$ cat src/rtl/vga_frame_monitor.sv
// vga_frame_monitor: measures VGA line/frame timing and an active-pixel
// checksum, publishes the results at every VS start and tracks whether
// consecutive frames are identical.
module vga_frame_monitor #(
   parameter int   CNT_W  = 12,
   parameter logic HS_POL = 1'b0,
   parameter logic VS_POL = 1'b0
) (
   input  logic             clk_clk,
   input  logic             reset_reset,
   input  logic             vga_HS,
   input  logic             vga_VS,
   input  logic             vga_BLANK,
   input  logic [7:0]       vga_R,
   input  logic [7:0]       vga_G,
   input  logic [7:0]       vga_B,
   input  logic             clear_err,
   output logic [CNT_W-1:0] h_total,
   output logic [CNT_W-1:0] h_active,
   output logic [CNT_W-1:0] v_total,
   output logic [CNT_W-1:0] v_active,
   output logic [31:0]      frame_csum,
   output logic             frame_done,
   output logic             locked,
   output logic             err_mismatch,
   output logic             err_overflow
);
   localparam logic [CNT_W-1:0] CMAX = '1;
   localparam logic [CNT_W-1:0] ONE  = {{(CNT_W-1){1'b0}}, 1'b1};

   typedef enum logic [1:0] {SEARCH, MEASURE, TRACK} state_t;
   state_t state;

   logic             hs_r, vs_r, hs_q, vs_q, blank_r;
   logic [23:0]      rgb_r;
   logic [CNT_W-1:0] hcnt, acnt, line_len, ha_cand, lcnt, alcnt;
   logic [31:0]      csum;
   logic             hs_start, vs_start, ovf, match;
   logic [CNT_W-1:0] len_nx, ha_nx, lcnt_nx, alcnt_nx;

   function automatic logic [CNT_W-1:0] sat_inc(input logic [CNT_W-1:0] v);
      return (v == CMAX) ? v : v + ONE;
   endfunction

   // Register every video input once; hs_q/vs_q hold the previous copy for edge detection.
   always_ff @(posedge clk_clk) begin
      if (reset_reset) begin
         hs_r    <= ~HS_POL;
         vs_r    <= ~VS_POL;
         hs_q    <= ~HS_POL;
         vs_q    <= ~VS_POL;
         blank_r <= 1'b0;
         rgb_r   <= '0;
      end else begin
         hs_r    <= vga_HS;
         vs_r    <= vga_VS;
         hs_q    <= hs_r;
         vs_q    <= vs_r;
         blank_r <= vga_BLANK;
         rgb_r   <= {vga_R, vga_G, vga_B};
      end
   end

   assign hs_start = (hs_r == HS_POL) && (hs_q != HS_POL);
   assign vs_start = (vs_r == VS_POL) && (vs_q != VS_POL);

   // Frame values including the line closed this cycle, so a coincident HS start lands in the published frame.
   always_comb begin
      len_nx   = line_len;
      ha_nx    = ha_cand;
      lcnt_nx  = lcnt;
      alcnt_nx = alcnt;
      if (hs_start) begin
         len_nx  = hcnt;
         lcnt_nx = sat_inc(lcnt);
         if (acnt != '0) begin
            alcnt_nx = sat_inc(alcnt);
            ha_nx    = acnt;
         end
      end
   end

   assign ovf   = (hcnt == CMAX) || (acnt == CMAX) || (lcnt == CMAX) || (alcnt == CMAX);
   assign match = (len_nx == h_total) && (ha_nx == h_active) && (lcnt_nx == v_total) &&
                  (alcnt_nx == v_active) && (csum == frame_csum);

   // Line counters run freely; frame accumulators restart at every VS start.
   always_ff @(posedge clk_clk) begin
      if (reset_reset) begin
         hcnt     <= '0;
         acnt     <= '0;
         line_len <= '0;
         ha_cand  <= '0;
         lcnt     <= '0;
         alcnt    <= '0;
         csum     <= '0;
      end else begin
         if (hs_start) begin
            hcnt <= ONE;
            acnt <= {{(CNT_W-1){1'b0}}, blank_r};
         end else begin
            hcnt <= sat_inc(hcnt);
            if (blank_r) acnt <= sat_inc(acnt);
         end
         line_len <= len_nx;
         if (vs_start) begin
            ha_cand <= '0;
            lcnt    <= '0;
            alcnt   <= '0;
            csum    <= '0;
         end else begin
            ha_cand <= ha_nx;
            lcnt    <= lcnt_nx;
            alcnt   <= alcnt_nx;
            if (blank_r) csum <= {csum[30:0], csum[31]} ^ {8'h00, rgb_r};
         end
      end
   end

   // Lock FSM: publishes results, compares against the previous frame, keeps sticky errors.
   always_ff @(posedge clk_clk) begin
      if (reset_reset) begin
         state        <= SEARCH;
         h_total      <= '0;
         h_active     <= '0;
         v_total      <= '0;
         v_active     <= '0;
         frame_csum   <= '0;
         frame_done   <= 1'b0;
         locked       <= 1'b0;
         err_mismatch <= 1'b0;
         err_overflow <= 1'b0;
      end else begin
         frame_done <= 1'b0;
         if (clear_err) begin
            err_mismatch <= 1'b0;
            err_overflow <= 1'b0;
         end
         if (ovf) begin
            state        <= SEARCH;
            locked       <= 1'b0;
            err_overflow <= 1'b1;
         end else if (vs_start) begin
            case (state)
               SEARCH: state <= MEASURE;
               MEASURE, TRACK: begin
                  h_total    <= len_nx;
                  h_active   <= ha_nx;
                  v_total    <= lcnt_nx;
                  v_active   <= alcnt_nx;
                  frame_csum <= csum;
                  frame_done <= 1'b1;
                  if (state == TRACK) begin
                     locked <= match;
                     if (!match) err_mismatch <= 1'b1;
                  end
                  state <= TRACK;
               end
               default: state <= SEARCH;
            endcase
         end
      end
   end
endmodule

$ cat config.mk
export PLATFORM = asap7
export DESIGN_NAME = vga_frame_monitor
export DESIGN_NICKNAME = d
export VERILOG_FILES = /design/src/rtl/vga_frame_monitor.sv
export SDC_FILE = /design/constraint.sdc
export NUM_CORES = 1
export LEC_CHECK = 0
export BUFFER_PORTS_ARGS = -buffer_cell BUFx2_ASAP7_75t_R
export CAP_MARGIN = 20
export CELL_PAD_IN_SITES_DETAIL_PLACEMENT = 0
export CELL_PAD_IN_SITES_GLOBAL_PLACEMENT = 1
export CORE_UTILIZATION = 44
export CORNER = BC
export CTS_BUF_LIST = BUFx8_ASAP7_75t_R
export DETAILED_ROUTE_END_ITERATION = 16
export PLACE_DENSITY_LB_ADDON = 0.1
export SLEW_MARGIN = 30
export SYNTH_ARGS = -nofsm -noshare
export SYNTH_HDL_FRONTEND = slang
export SYNTH_SLANG_ARGS = --single-unit
$ cat constraint.sdc
# times in ps, capacitances in fF
create_clock -name clk_clk -period 300 [get_ports clk_clk]
set_input_delay 60 -clock clk_clk [delete_from_list [all_inputs] [get_ports clk_clk]]
set_output_delay 60 -clock clk_clk [all_outputs]
set_load 0.5 [all_outputs]
==> impl_metrics.csv, run 1 <==
group,metric,value,unit
status,outcome,"finished, final reports clean",
synth,synth-seq-area-share,40.54,%
power_and_ir_drop,worst_ir_drop_vdd,4232,uV
setup_path,start_kind,"flop",
detailed_routing,vias_per_cell,7.460,
placement,dpl.hpwl,2736,um
clock_network,cts-hold-fix-buffers,0,
detailed_routing,dr.pass1.iters,4,
timing,fin_tns_setup,0,ps
floorplan,core,351.1,um2
synth,avgSynthCellArea,0.1338,um2
clock_network,cts_sinks,219,
timing,finalCritPeriodShare,98.59,%
detailed_routing,ant_nets,0,
synth,synthArstFlopShare,0,%
synth,synth_top_area_share,40.54,%
synth,synth_warnings,1,
timing,holdWs,7.056,ps
synth,yosysTopAreaCell,"DFFHQNx1",
floorplan,start_util,44.87,%
clock_network,cts_buffer_depth,3,
timing,min_period,295.8,ps
finish,syn_to_final_growth,15.47,%
synth,syn-instance-count,1177,
global_routing,grt_pass1_vias,10145,
run,max_cap_violations,0,
synth,synth.distinct_cells,39,
power_and_ir_drop,p_leak,132.1,nW
placement,dpl.cell_count,1469,
power_and_ir_drop,power.total,2.459,mW
finish,insertedDiodeCount,0,
synth,synth_flop_cell,"DFFHQNx1",
timing,worst_slew_pin_slew,149.0,ps
detailed_routing,num_vias,11339,
timing,finClkSkew,4.571,ps
setup_path,critPathMaxFanout,5,
finish,fillers,1840,
setup_path,ff2ff_setup_slack,4,ps
synth,synth.top_cells.by_count,"219 x DFFHQNx1, 129 x INVx1, 121 x OA211x2",
min_path,hold_path_class,"primary input to flop",
setup_path,worstPathRequired,361,ps
finish,multi_input_area,82.79,um2
floorplan,die-height,20.92,um
finish,layout-drive-gt1-share,45.30,%
global_routing,grt_pass1_wl,5586,um
detailed_routing,routed_wl,3734,um
detailed_routing,dr.first_iter.drc_count,251,
synth,synth_nets,1207,
detailed_routing,wl_per_cell,2.457,um
placement,port_buffers,113,
global_routing,globalRouteOverflowTotal,0,
floorplan,die_w,20.92,um
floorplan,io_pins,114,
finish,seq_area,63.88,um2
synth,synthTopCellsByArea,"DFFHQNx1 41%, OA211x2 9.0%, XOR2x2 6.5%",
clock_network,cts-root-buf,"BUFx8",
finish,stdcell_count,1520,
setup_path,arrival,357,ps
finish,fin_area,181.9,um2
timing,max-slew-margin-rel,53.45,%
synth,synth.most_common_cell,"DFFHQNx1",
clock_network,clk_latency,64,ps
timing,finalSetupViolCount,0,
power_and_ir_drop,power_density,13520,nW/um2
timing,slew_viol_final,0,
floorplan,fp-row-count,69,
timing,final-hold-violation-count,0,
finish,final_nets,1393,
placement,placed_cell_area,174.8,um2
clock_network,htreeDepth,1,
synth,syn_area,157.5,um2
global_routing,grt_max_degree,81,
global_routing,grt.total_usage,10.08,%
clock_network,clkSlewWorstSetupHoldPaths,12,ps
placement,gp_congestion,0.5838,
synth,yosys_register_bits,219,
floorplan,die_area,437.7,um2
clock_network,cts-buffers-inserted,27,
setup_path,critPathKind,"flop to flop",
clock_network,tritoncts,"done",
setup_path,end_kind,"flop",
timing,fmax,3381,MHz
detailed_routing,drcViolationCount,0,
==> worst max-delay path, cell delays in order (launching register included) <==
cell	delay, ps
DFFHQNx1	44
OR4x2	39
OR5x1	45
OR4x1	32
AND2x2	19
XNOR2x1	14
OR5x1	31
OR4x1	30
OR2x2	18
AO32x1	21
==> path summary, 6_finish.rpt <==
check                                         from                      end  cells past startpoint
worst max-delay path            lcnt[1]$_SDFF_PP0_  err_mismatch$_SDFF_PP0_                      9
worst min-delay path                      vga_R[0]     rgb_r[16]$_SDFF_PP0_                      2
worst max register to register  lcnt[1]$_SDFF_PP0_  err_mismatch$_SDFF_PP0_                      9
worst min register to register     vs_r$_SDFF_PP1_          vs_q$_SDFF_PP1_                      1
==> where the power goes <==
part           total [mW]  leakage, nW  switching [mW]  internal, mW
Combinational       0.348         90.7           0.156         0.192
Clock               0.928         5.57           0.406         0.523
Sequential           1.18         35.8          0.0289          1.15
==> kinds of logic after synthesis <==
logic type	synth area share, %
AO/OA/AOI/OAI	17.18
XOR/XNOR	10.29
buffers and inverters	6.988
flip-flops	40.54
AND/OR/NAND/NOR	25.00
==> timing repair <==
item | CTS | global route
setup buffers | 0 | 3
setup endpoints to repair | 0 | 2
gates resized for setup | 0 | 3
hold endpoints to repair | 0 | 0
==> registers in the layout, indices dropped and copies added, names as in the netlist, 2 cells and up <==
| register | cells |
|---|---|
| ha_cand | 12 |
| acnt | 12 |
| h_total | 12 |
| frame_csum | 32 |
| lcnt | 12 |
| h_active | 12 |
| line_len | 12 |
| alcnt | 12 |
| state | 2 |
| v_active | 12 |
| v_total | 12 |
| rgb_r | 24 |
| hcnt | 12 |
| csum | 32 |
==> layer usage <==
layer / vias up / GRT usage [%] / wire [um]
M7: - / 0 / 0
M6: 0 / 0 / 0
M5: 0 / 1.704 / 90
M4: 92 / 2.645 / 282
M3: 557 / 19.51 / 1730
M2: 6282 / 25.33 / 1630
M1: 4408 / - / -
==> per-stage QoR <==
stage	setup slack (ps)	utilization, %
floorplan	-1.584	-
global placement	2.338	49.79
detailed placement	-1.029	49.79
CTS	3.253	51.70
global route	-0.8042	51.80
finish	4.217	51.80
==> area by class of cell <==
cell class,instances,share of cell area [%]
flip-flops and latches,219,35.12
clock buffers,34,3.271
inverters,129,3.118
multi-input cells,758,45.51
repair buffers,228,10.35
well taps,138,2.212
clock inverters,14,0.4168
==> layout by cell type (no fill, tap or decap), types with 2 or more instances in the layout <==
| cell | n |
|---|---|
| AO21x1 | 23 |
| INVx2 | 4 |
| OR3x1 | 76 |
| OA211x2 | 121 |
| OR4x2 | 3 |
| INVx1 | 137 |
| OA21x2 | 26 |
| AOI22x1 | 4 |
| OAI22x1 | 6 |
| AO221x1 | 6 |
| OAI21x1 | 14 |
| OR4x1 | 37 |
| OR5x1 | 14 |
| BUFx6f | 9 |
| AOI211x1 | 3 |
| BUFx2 | 113 |
| NAND3x1 | 4 |
| AO32x1 | 6 |
| AND3x1 | 36 |
| AO22x1 | 5 |
| NOR3x1 | 6 |
| AOI21x1 | 12 |
| NAND2x1 | 90 |
| NOR2x1 | 36 |
| OR2x2 | 17 |
| XOR2x2 | 64 |
| AND5x1 | 2 |
| DFFHQNx1 | 218 |
| XNOR2x2 | 36 |
| BUFx8 | 34 |
| AND4x1 | 19 |
| AND2x2 | 82 |
| BUFx3 | 106 |
Power figures use the tool's default switching activity.
==> run 2, diff against run 1 <==
--- a/config.mk
+++ b/config.mk
@@ -9,7 +9,7 @@
 export CAP_MARGIN = 20
 export CELL_PAD_IN_SITES_DETAIL_PLACEMENT = 0
 export CELL_PAD_IN_SITES_GLOBAL_PLACEMENT = 1
-export CORE_UTILIZATION = 44
+export CORE_UTILIZATION = 53
 export CORNER = BC
 export CTS_BUF_LIST = BUFx8_ASAP7_75t_R
 export DETAILED_ROUTE_END_ITERATION = 16
==> constraint.sdc (replaced) <==
# times in ps, capacitances in fF
create_clock -name clk_clk -period 360 [get_ports clk_clk]
set_input_delay 72 -clock clk_clk [delete_from_list [all_inputs] [get_ports clk_clk]]
set_output_delay 72 -clock clk_clk [all_outputs]
set_load 0.5 [all_outputs]
==> run 2 against run 1 <==
Routed wire length fell by 9.7%. Global-route usage rose by 0.82 points. Clock-buffer cell count shrank 2. Via count is 4.8% lower. Cell count shrank 6.8%. Critical path depth did not move. Worst setup slack improved by 21 ps.
==> impl_metrics.csv, run 2 (same netlist as run 1, synthesis figures left out) <==
group,metric,value,unit
status,outcome,"finished, final reports clean",
timing,max-slew-margin-rel,61.02,%
timing,fin_tns_setup,0,ps
floorplan,fp-row-count,63,
clock_network,clkSlewWorstSetupHoldPaths,12,ps
timing,slew_viol_final,0,
global_routing,grt_pass1_wl,5169,um
setup_path,ff2ff_setup_slack,25,ps
setup_path,critPathKind,"flop to flop",
global_routing,grt_max_degree,58,
power_and_ir_drop,comb_power_share,13.2,%
clock_network,post-cts-setup-buffers,0,
global_routing,grt.total_usage,10.90,%
power_and_ir_drop,power_density,11540,nW/um2
finish,fin_area,173.4,um2
setup_path,worstPathRequired,415,ps
timing,finClkSkew,12.67,ps
power_and_ir_drop,p_int,1.518,mW
setup_path,end_kind,"flop",
clock_network,tritoncts,"done",
timing,setup_slack,24.94,ps
power_and_ir_drop,worst_ir_drop_vdd,4075,uV
detailed_routing,ant_nets,0,
detailed_routing,dr.first_iter.drc_count,256,
setup_path,worstRegToRegCells,9,
timing,worst_slew_pin_slew,124.8,ps
timing,finalCritPeriodShare,93.07,%
finish,mostFrequentLayoutCells,"219 x DFFHQNx1, 138 x INVx1, 121 x OA211x2",
power_and_ir_drop,p_leak,120.2,nW
floorplan,start_util,53.93,%
placement,placed_cell_area,166.9,um2
placement,dpl.cell_count,1373,
placement,port_buffers,113,
placement,pre_cts_ws,35.14,ps
clock_network,cts-root-buf,"BUFx8",
clock_network,cts_buffer_depth,3,
timing,rsz0062_at_grt,"no",
setup_path,critPathMaxFanout,48,
timing,min_period,335.1,ps
clock_network,cts-buffers-inserted,26,
clock_network,htreeDepth,1,
finish,syn_to_final_growth,10.07,%
detailed_routing,wl_per_cell,2.379,um
finish,layout-drive-gt1-share,41.21,%
finish,final_core_util,59.36,%
placement,dpl.hpwl,2437,um
finish,insertedDiodeCount,0,
timing,final-hold-violation-count,0,
global_routing,grt_pass1_vias,9741,
placement,gp_congestion,0.5982,
clock_network,cts-hold-fix-buffers,0,
floorplan,die_w,19.24,um
finish,final_common_cell,"DFFHQNx1",
detailed_routing,dr.pass1.iters,4,
min_path,min_path_cells,2,
power_and_ir_drop,swShare,24.09,%
timing,fmax,2985,MHz
detailed_routing,drcViolationCount,0,
power_and_ir_drop,sequentialPowerShare,49.6,%
timing,holdWs,13.01,ps
detailed_routing,vias_per_cell,7.615,
floorplan,die-height,19.24,um
floorplan,core,292.1,um2
clock_network,cts_sinks,219,
global_routing,globalRouteOverflowTotal,0,
setup_path,arrival,390,ps
floorplan,die_area,370.1,um2
power_and_ir_drop,power.total,2.000,mW
setup_path,start_kind,"flop",
clock_network,ctsResizeCount,0,
detailed_routing,num_vias,10791,
min_path,hold_path_class,"primary input to flop",
timing,finalSetupViolCount,0,
run,max_cap_violations,0,
finish,reg.largest.list,"csum (32), frame_csum (32), rgb_r (24)",
finish,final_nets,1305,
floorplan,io_pins,114,
clock_network,clk_latency,71,ps
power_and_ir_drop,clkPwrFrac,37.2,%
power_and_ir_drop,power_switching,0.4818,mW
finish,stdcell_count,1417,
detailed_routing,routed_wl,3371,um
[run 2: worst paths after layout]
check / startpoint / to
max: hcnt[0]$_SDFFE_PP0P_ / v_total[11]$_SDFFE_PP0P_
min: vga_R[2] / rgb_r[18]$_SDFF_PP0_
max reg2reg: hcnt[0]$_SDFFE_PP0P_ / v_total[11]$_SDFFE_PP0P_
min reg2reg: vs_r$_SDFF_PP1_ / vs_q$_SDFF_PP1_
[run 2: area by class of cell]
type,count,area (um2)
well taps,126,3.674
clock inverters,12,0.8456
repair buffers,141,11.04
clock buffers,32,5.599
multi-input cells,758,82.71
inverters,129,5.657
fillers,1585,118.7
flip-flops and latches,219,63.86
[run 2: critical path, stage by stage (launching register included)]
cell      delay [ps]
DFFHQNx1          48
OR4x1             36
OR4x1             38
OR3x1             30
NOR2x1            13
OR4x1             22
NOR2x2            30
BUFx6f            33
NAND2x1           21
OA211x2           22
[run 2: power groups by stage]
stage | sequential [mW] | combinational (mW) | clock, mW
5_1_grt | 0.993 | 0.276 | 0.780
6_report | 0.992 | 0.265 | 0.744
3_5_place_dp | 1.02 | 0.265 | 0
3_3_place_gp | 1.02 | 0.264 | 0
2_1_floorplan | 1.01 | 0.221 | 0
4_1_cts | 0.992 | 0.266 | 0.748
[run 2: per-layer routing]
layer	global-route usage, %	routed length (um)
M2	26.82	1404
M3	21.68	1596
M4	2.659	289
M5	1.954	81
M6	0	0
M7	0	0
==> run 3, diff against run 2 <==
--- a/config.mk
+++ b/config.mk
@@ -9,7 +9,7 @@
 export CAP_MARGIN = 20
 export CELL_PAD_IN_SITES_DETAIL_PLACEMENT = 0
 export CELL_PAD_IN_SITES_GLOBAL_PLACEMENT = 1
-export CORE_UTILIZATION = 53
+export CORE_UTILIZATION = 49
 export CORNER = BC
 export CTS_BUF_LIST = BUFx8_ASAP7_75t_R
 export DETAILED_ROUTE_END_ITERATION = 16
@@ -18,3 +18,4 @@
 export SYNTH_ARGS = -nofsm -noshare
 export SYNTH_HDL_FRONTEND = slang
 export SYNTH_SLANG_ARGS = --single-unit
+export TNS_END_PERCENT = 50
==> constraint.sdc (replaced) <==
# times in ps, capacitances in fF
create_clock -name clk_clk -period 380 [get_ports clk_clk]
set_input_delay 76 -clock clk_clk [delete_from_list [all_inputs] [get_ports clk_clk]]
set_output_delay 76 -clock clk_clk [all_outputs]
set_load 0.5 [all_outputs]
==> run 3 against run 2 <==
Clock-buffer cell count decreased by 3. Clock skew decreased by 6.8 ps. Largest power group unchanged. Global-route usage decreased by 0.28 points. Register-to-register slack improved by 12 ps. Critical path type unchanged. Cell count decreased by 0.28%. Cell area decreased by 0.66%. Maximum frequency decreased by 2.4%. Power decreased by 7.0%. Worst hold slack improved by 8.5 ps. Die area increased by 7.3%. Sequential share of layout area increased by 0.25 points. Largest cell class unchanged.
==> impl_metrics.csv, run 3 (same netlist as run 1, synthesis figures left out) <==
group,metric,value,unit
setup_path,critPathMaxFanout,11,
power_and_ir_drop,power_density,10800,nW/um2
clock_network,cts-buffers-inserted,27,
detailed_routing,wl_per_cell,2.478,um
setup_path,cpPeakStageDelay,52,ps
floorplan,io_pins,114,
timing,fin_tns_setup,0,ps
detailed_routing,wl_m4,276,um
clock_network,htreeDepth,1,
placement,port_buffers,113,
floorplan,fp-row-count,66,
clock_network,tritoncts,"done",
placement,gp_congestion,0.6232,
global_routing,grt_max_degree,63,
finish,reg.largest.list,"csum (32), frame_csum (32), rgb_r (24)",
global_routing,grt.total_usage,10.62,%
global_routing,grt_pass1_wl,5324,um
setup_path,critPathLaunch,"acnt[7]$_SDFFE_PP0P_",
global_routing,grt_pass1_vias,9752,
clock_network,post-cts-setup-buffers,0,
finish,layout-drive-gt1-share,40.67,%
timing,rsz0062_at_grt,"no",
setup_path,critPathKind,"flop to flop",
setup_path,cp_slowest_cell,"DFFHQNx1",
setup_path,r2r_end,"locked$_SDFFE_PP0P_",
timing,slew_viol_final,0,
timing,fmax,2914,MHz
timing,finalCritPeriodShare,90.31,%
timing,setup_slack,36.82,ps
run,max_cap_violations,0,
clock_network,cts_buffer_depth,3,
finish,insertedDiodeCount,0,
setup_path,ff2ff_setup_slack,37,ps
setup_path,crit_chain,"AND4x1 -> NAND3x1 -> AND4x1 -> AOI211x1 -> OR5x1 -> OR5x1 -> OR4x1 -> OR3x1 -> AOI21x1",
min_path,hold_path_class,"primary input to flop",
timing,finalSetupViolCount,0,
floorplan,die_w,19.93,um
setup_path,reg2reg_from,"acnt[7]$_SDFFE_PP0P_",
detailed_routing,vias_per_cell,7.631,
floorplan,die-height,19.93,um
floorplan,start_util,49.46,%
clock_network,ctsResizeCount,0,
detailed_routing,drcViolationCount,0,
placement,dpl.hpwl,2503,um
detailed_routing,ant_nets,0,
detailed_routing,wl_m2,1442,um
detailed_routing,dr.pass1.iters,4,
timing,finClkSkew,5.843,ps
power_and_ir_drop,worst_ir_drop_vdd,2692,uV
timing,max-slew-margin-rel,57.33,%
floorplan,core,318.5,um2
power_and_ir_drop,p_leak,118.6,nW
finish,final_nets,1297,
finish,fillers,1724,
timing,worst_slew_pin_slew,136.6,ps
setup_path,end_kind,"flop",
min_path,min_path_cells,2,
min_path,min_from,"vga_R[3]",
placement,pre_cts_ws,36.48,ps
clock_network,clkSlewWorstSetupHoldPaths,11,ps
finish,syn_to_final_growth,9.340,%
clock_network,cts-hold-fix-buffers,0,
setup_path,worstRegToRegCells,9,
detailed_routing,dr.first_iter.drc_count,291,
clock_network,clk_latency,65,ps
detailed_routing,num_vias,10782,
detailed_routing,routed_wl,3501,um
floorplan,die_area,397.2,um2
timing,final-hold-violation-count,0,
finish,mostFrequentLayoutCells,"219 x DFFHQNx1, 139 x INVx1, 121 x OA211x2",
setup_path,start_kind,"flop",
setup_path,worstPathRequired,434,ps
status,outcome,"finished, final reports clean",
timing,min_period,343.2,ps
setup_path,arrival,398,ps
global_routing,globalRouteOverflowTotal,0,
clock_network,cts-root-buf,"BUFx8",
min_path,hold_path_end,"rgb_r[19]$_SDFF_PP0_",
clock_network,cts_sinks,219,
finish,final_common_cell,"DFFHQNx1",
detailed_routing,wl_m3,1678,um
run 3: cell types whose count changed in the layout (fill, tap and decap cells not counted), sizes merged:
cell	before	now
CKINVDC	1	0
BUF	173	161
INV	140	143
run 3: routing by layer:
layer	GRT usage [%]	part of all wire, %	vias to the layer above
M6	0	0	0
M2	25.63	41	5920
M4	2.505	7.9	96
M7	0	0	-
M5	2.229	2.9	0
M1	-	-	4212
M3	21.27	48	554
run 3: worst max-delay path: cells and delay by family (launching register included):
| family | cells | cell delay [ps] |
|---|---|---|
| simple gates | 7 | 247 |
| flops | 1 | 52 |
| compound gates | 2 | 29 |
run 3: report_power, final:
part | internal [mW] | switching (mW)
Combinational | 0.139 | 0.114
Clock | 0.353 | 0.314
Sequential | 0.911 | 0.0284
Total | 1.40 | 0.456
run 3: worst max-delay path by stage:
stage	to	slack [ps]	cells after the start
final	locked$_SDFFE_PP0P_	37	9
after global routing	locked$_SDFFE_PP0P_	31	9
after CTS	locked$_SDFFE_PP0P_	41	9
after detailed placement	err_mismatch$_SDFF_PP0_	36	9
after global placement	err_mismatch$_SDFF_PP0_	39	9
after floorplan	err_mismatch$_SDFF_PP0_	77	9
run 3: final cells by class:
type                    instances  area (um2)  share of cell area (%)
multi-input cells             758       82.71                   48.02
flip-flops and latches        219       63.86                   37.08
inverters                     129       5.657                   3.285
clock buffers                  29       5.074                   2.946
clock inverters                14      0.7144                  0.4148
repair buffers                132       10.37                   6.019
well taps                     132       3.849                   2.235
run 3: stage by stage:
step / hold WS (ps) / utilization (%) / power [mW] / std cells / area (um2)
5_1_grt: 17.65 / 54.07 / 1.910 / 1413 / 172.2
6_report: 21.51 / 54.07 / 1.860 / 1413 / 172.2
4_1_cts: 19.29 / 54.07 / 1.871 / 1413 / 172.2
3_3_place_gp: 38.35 / 52.26 / 1.218 / 1370 / 166.4
3_5_place_dp: 38.58 / 52.26 / 1.218 / 1370 / 166.4
2_1_floorplan: 36.38 / - / 1.171 / 1177 / 157.5
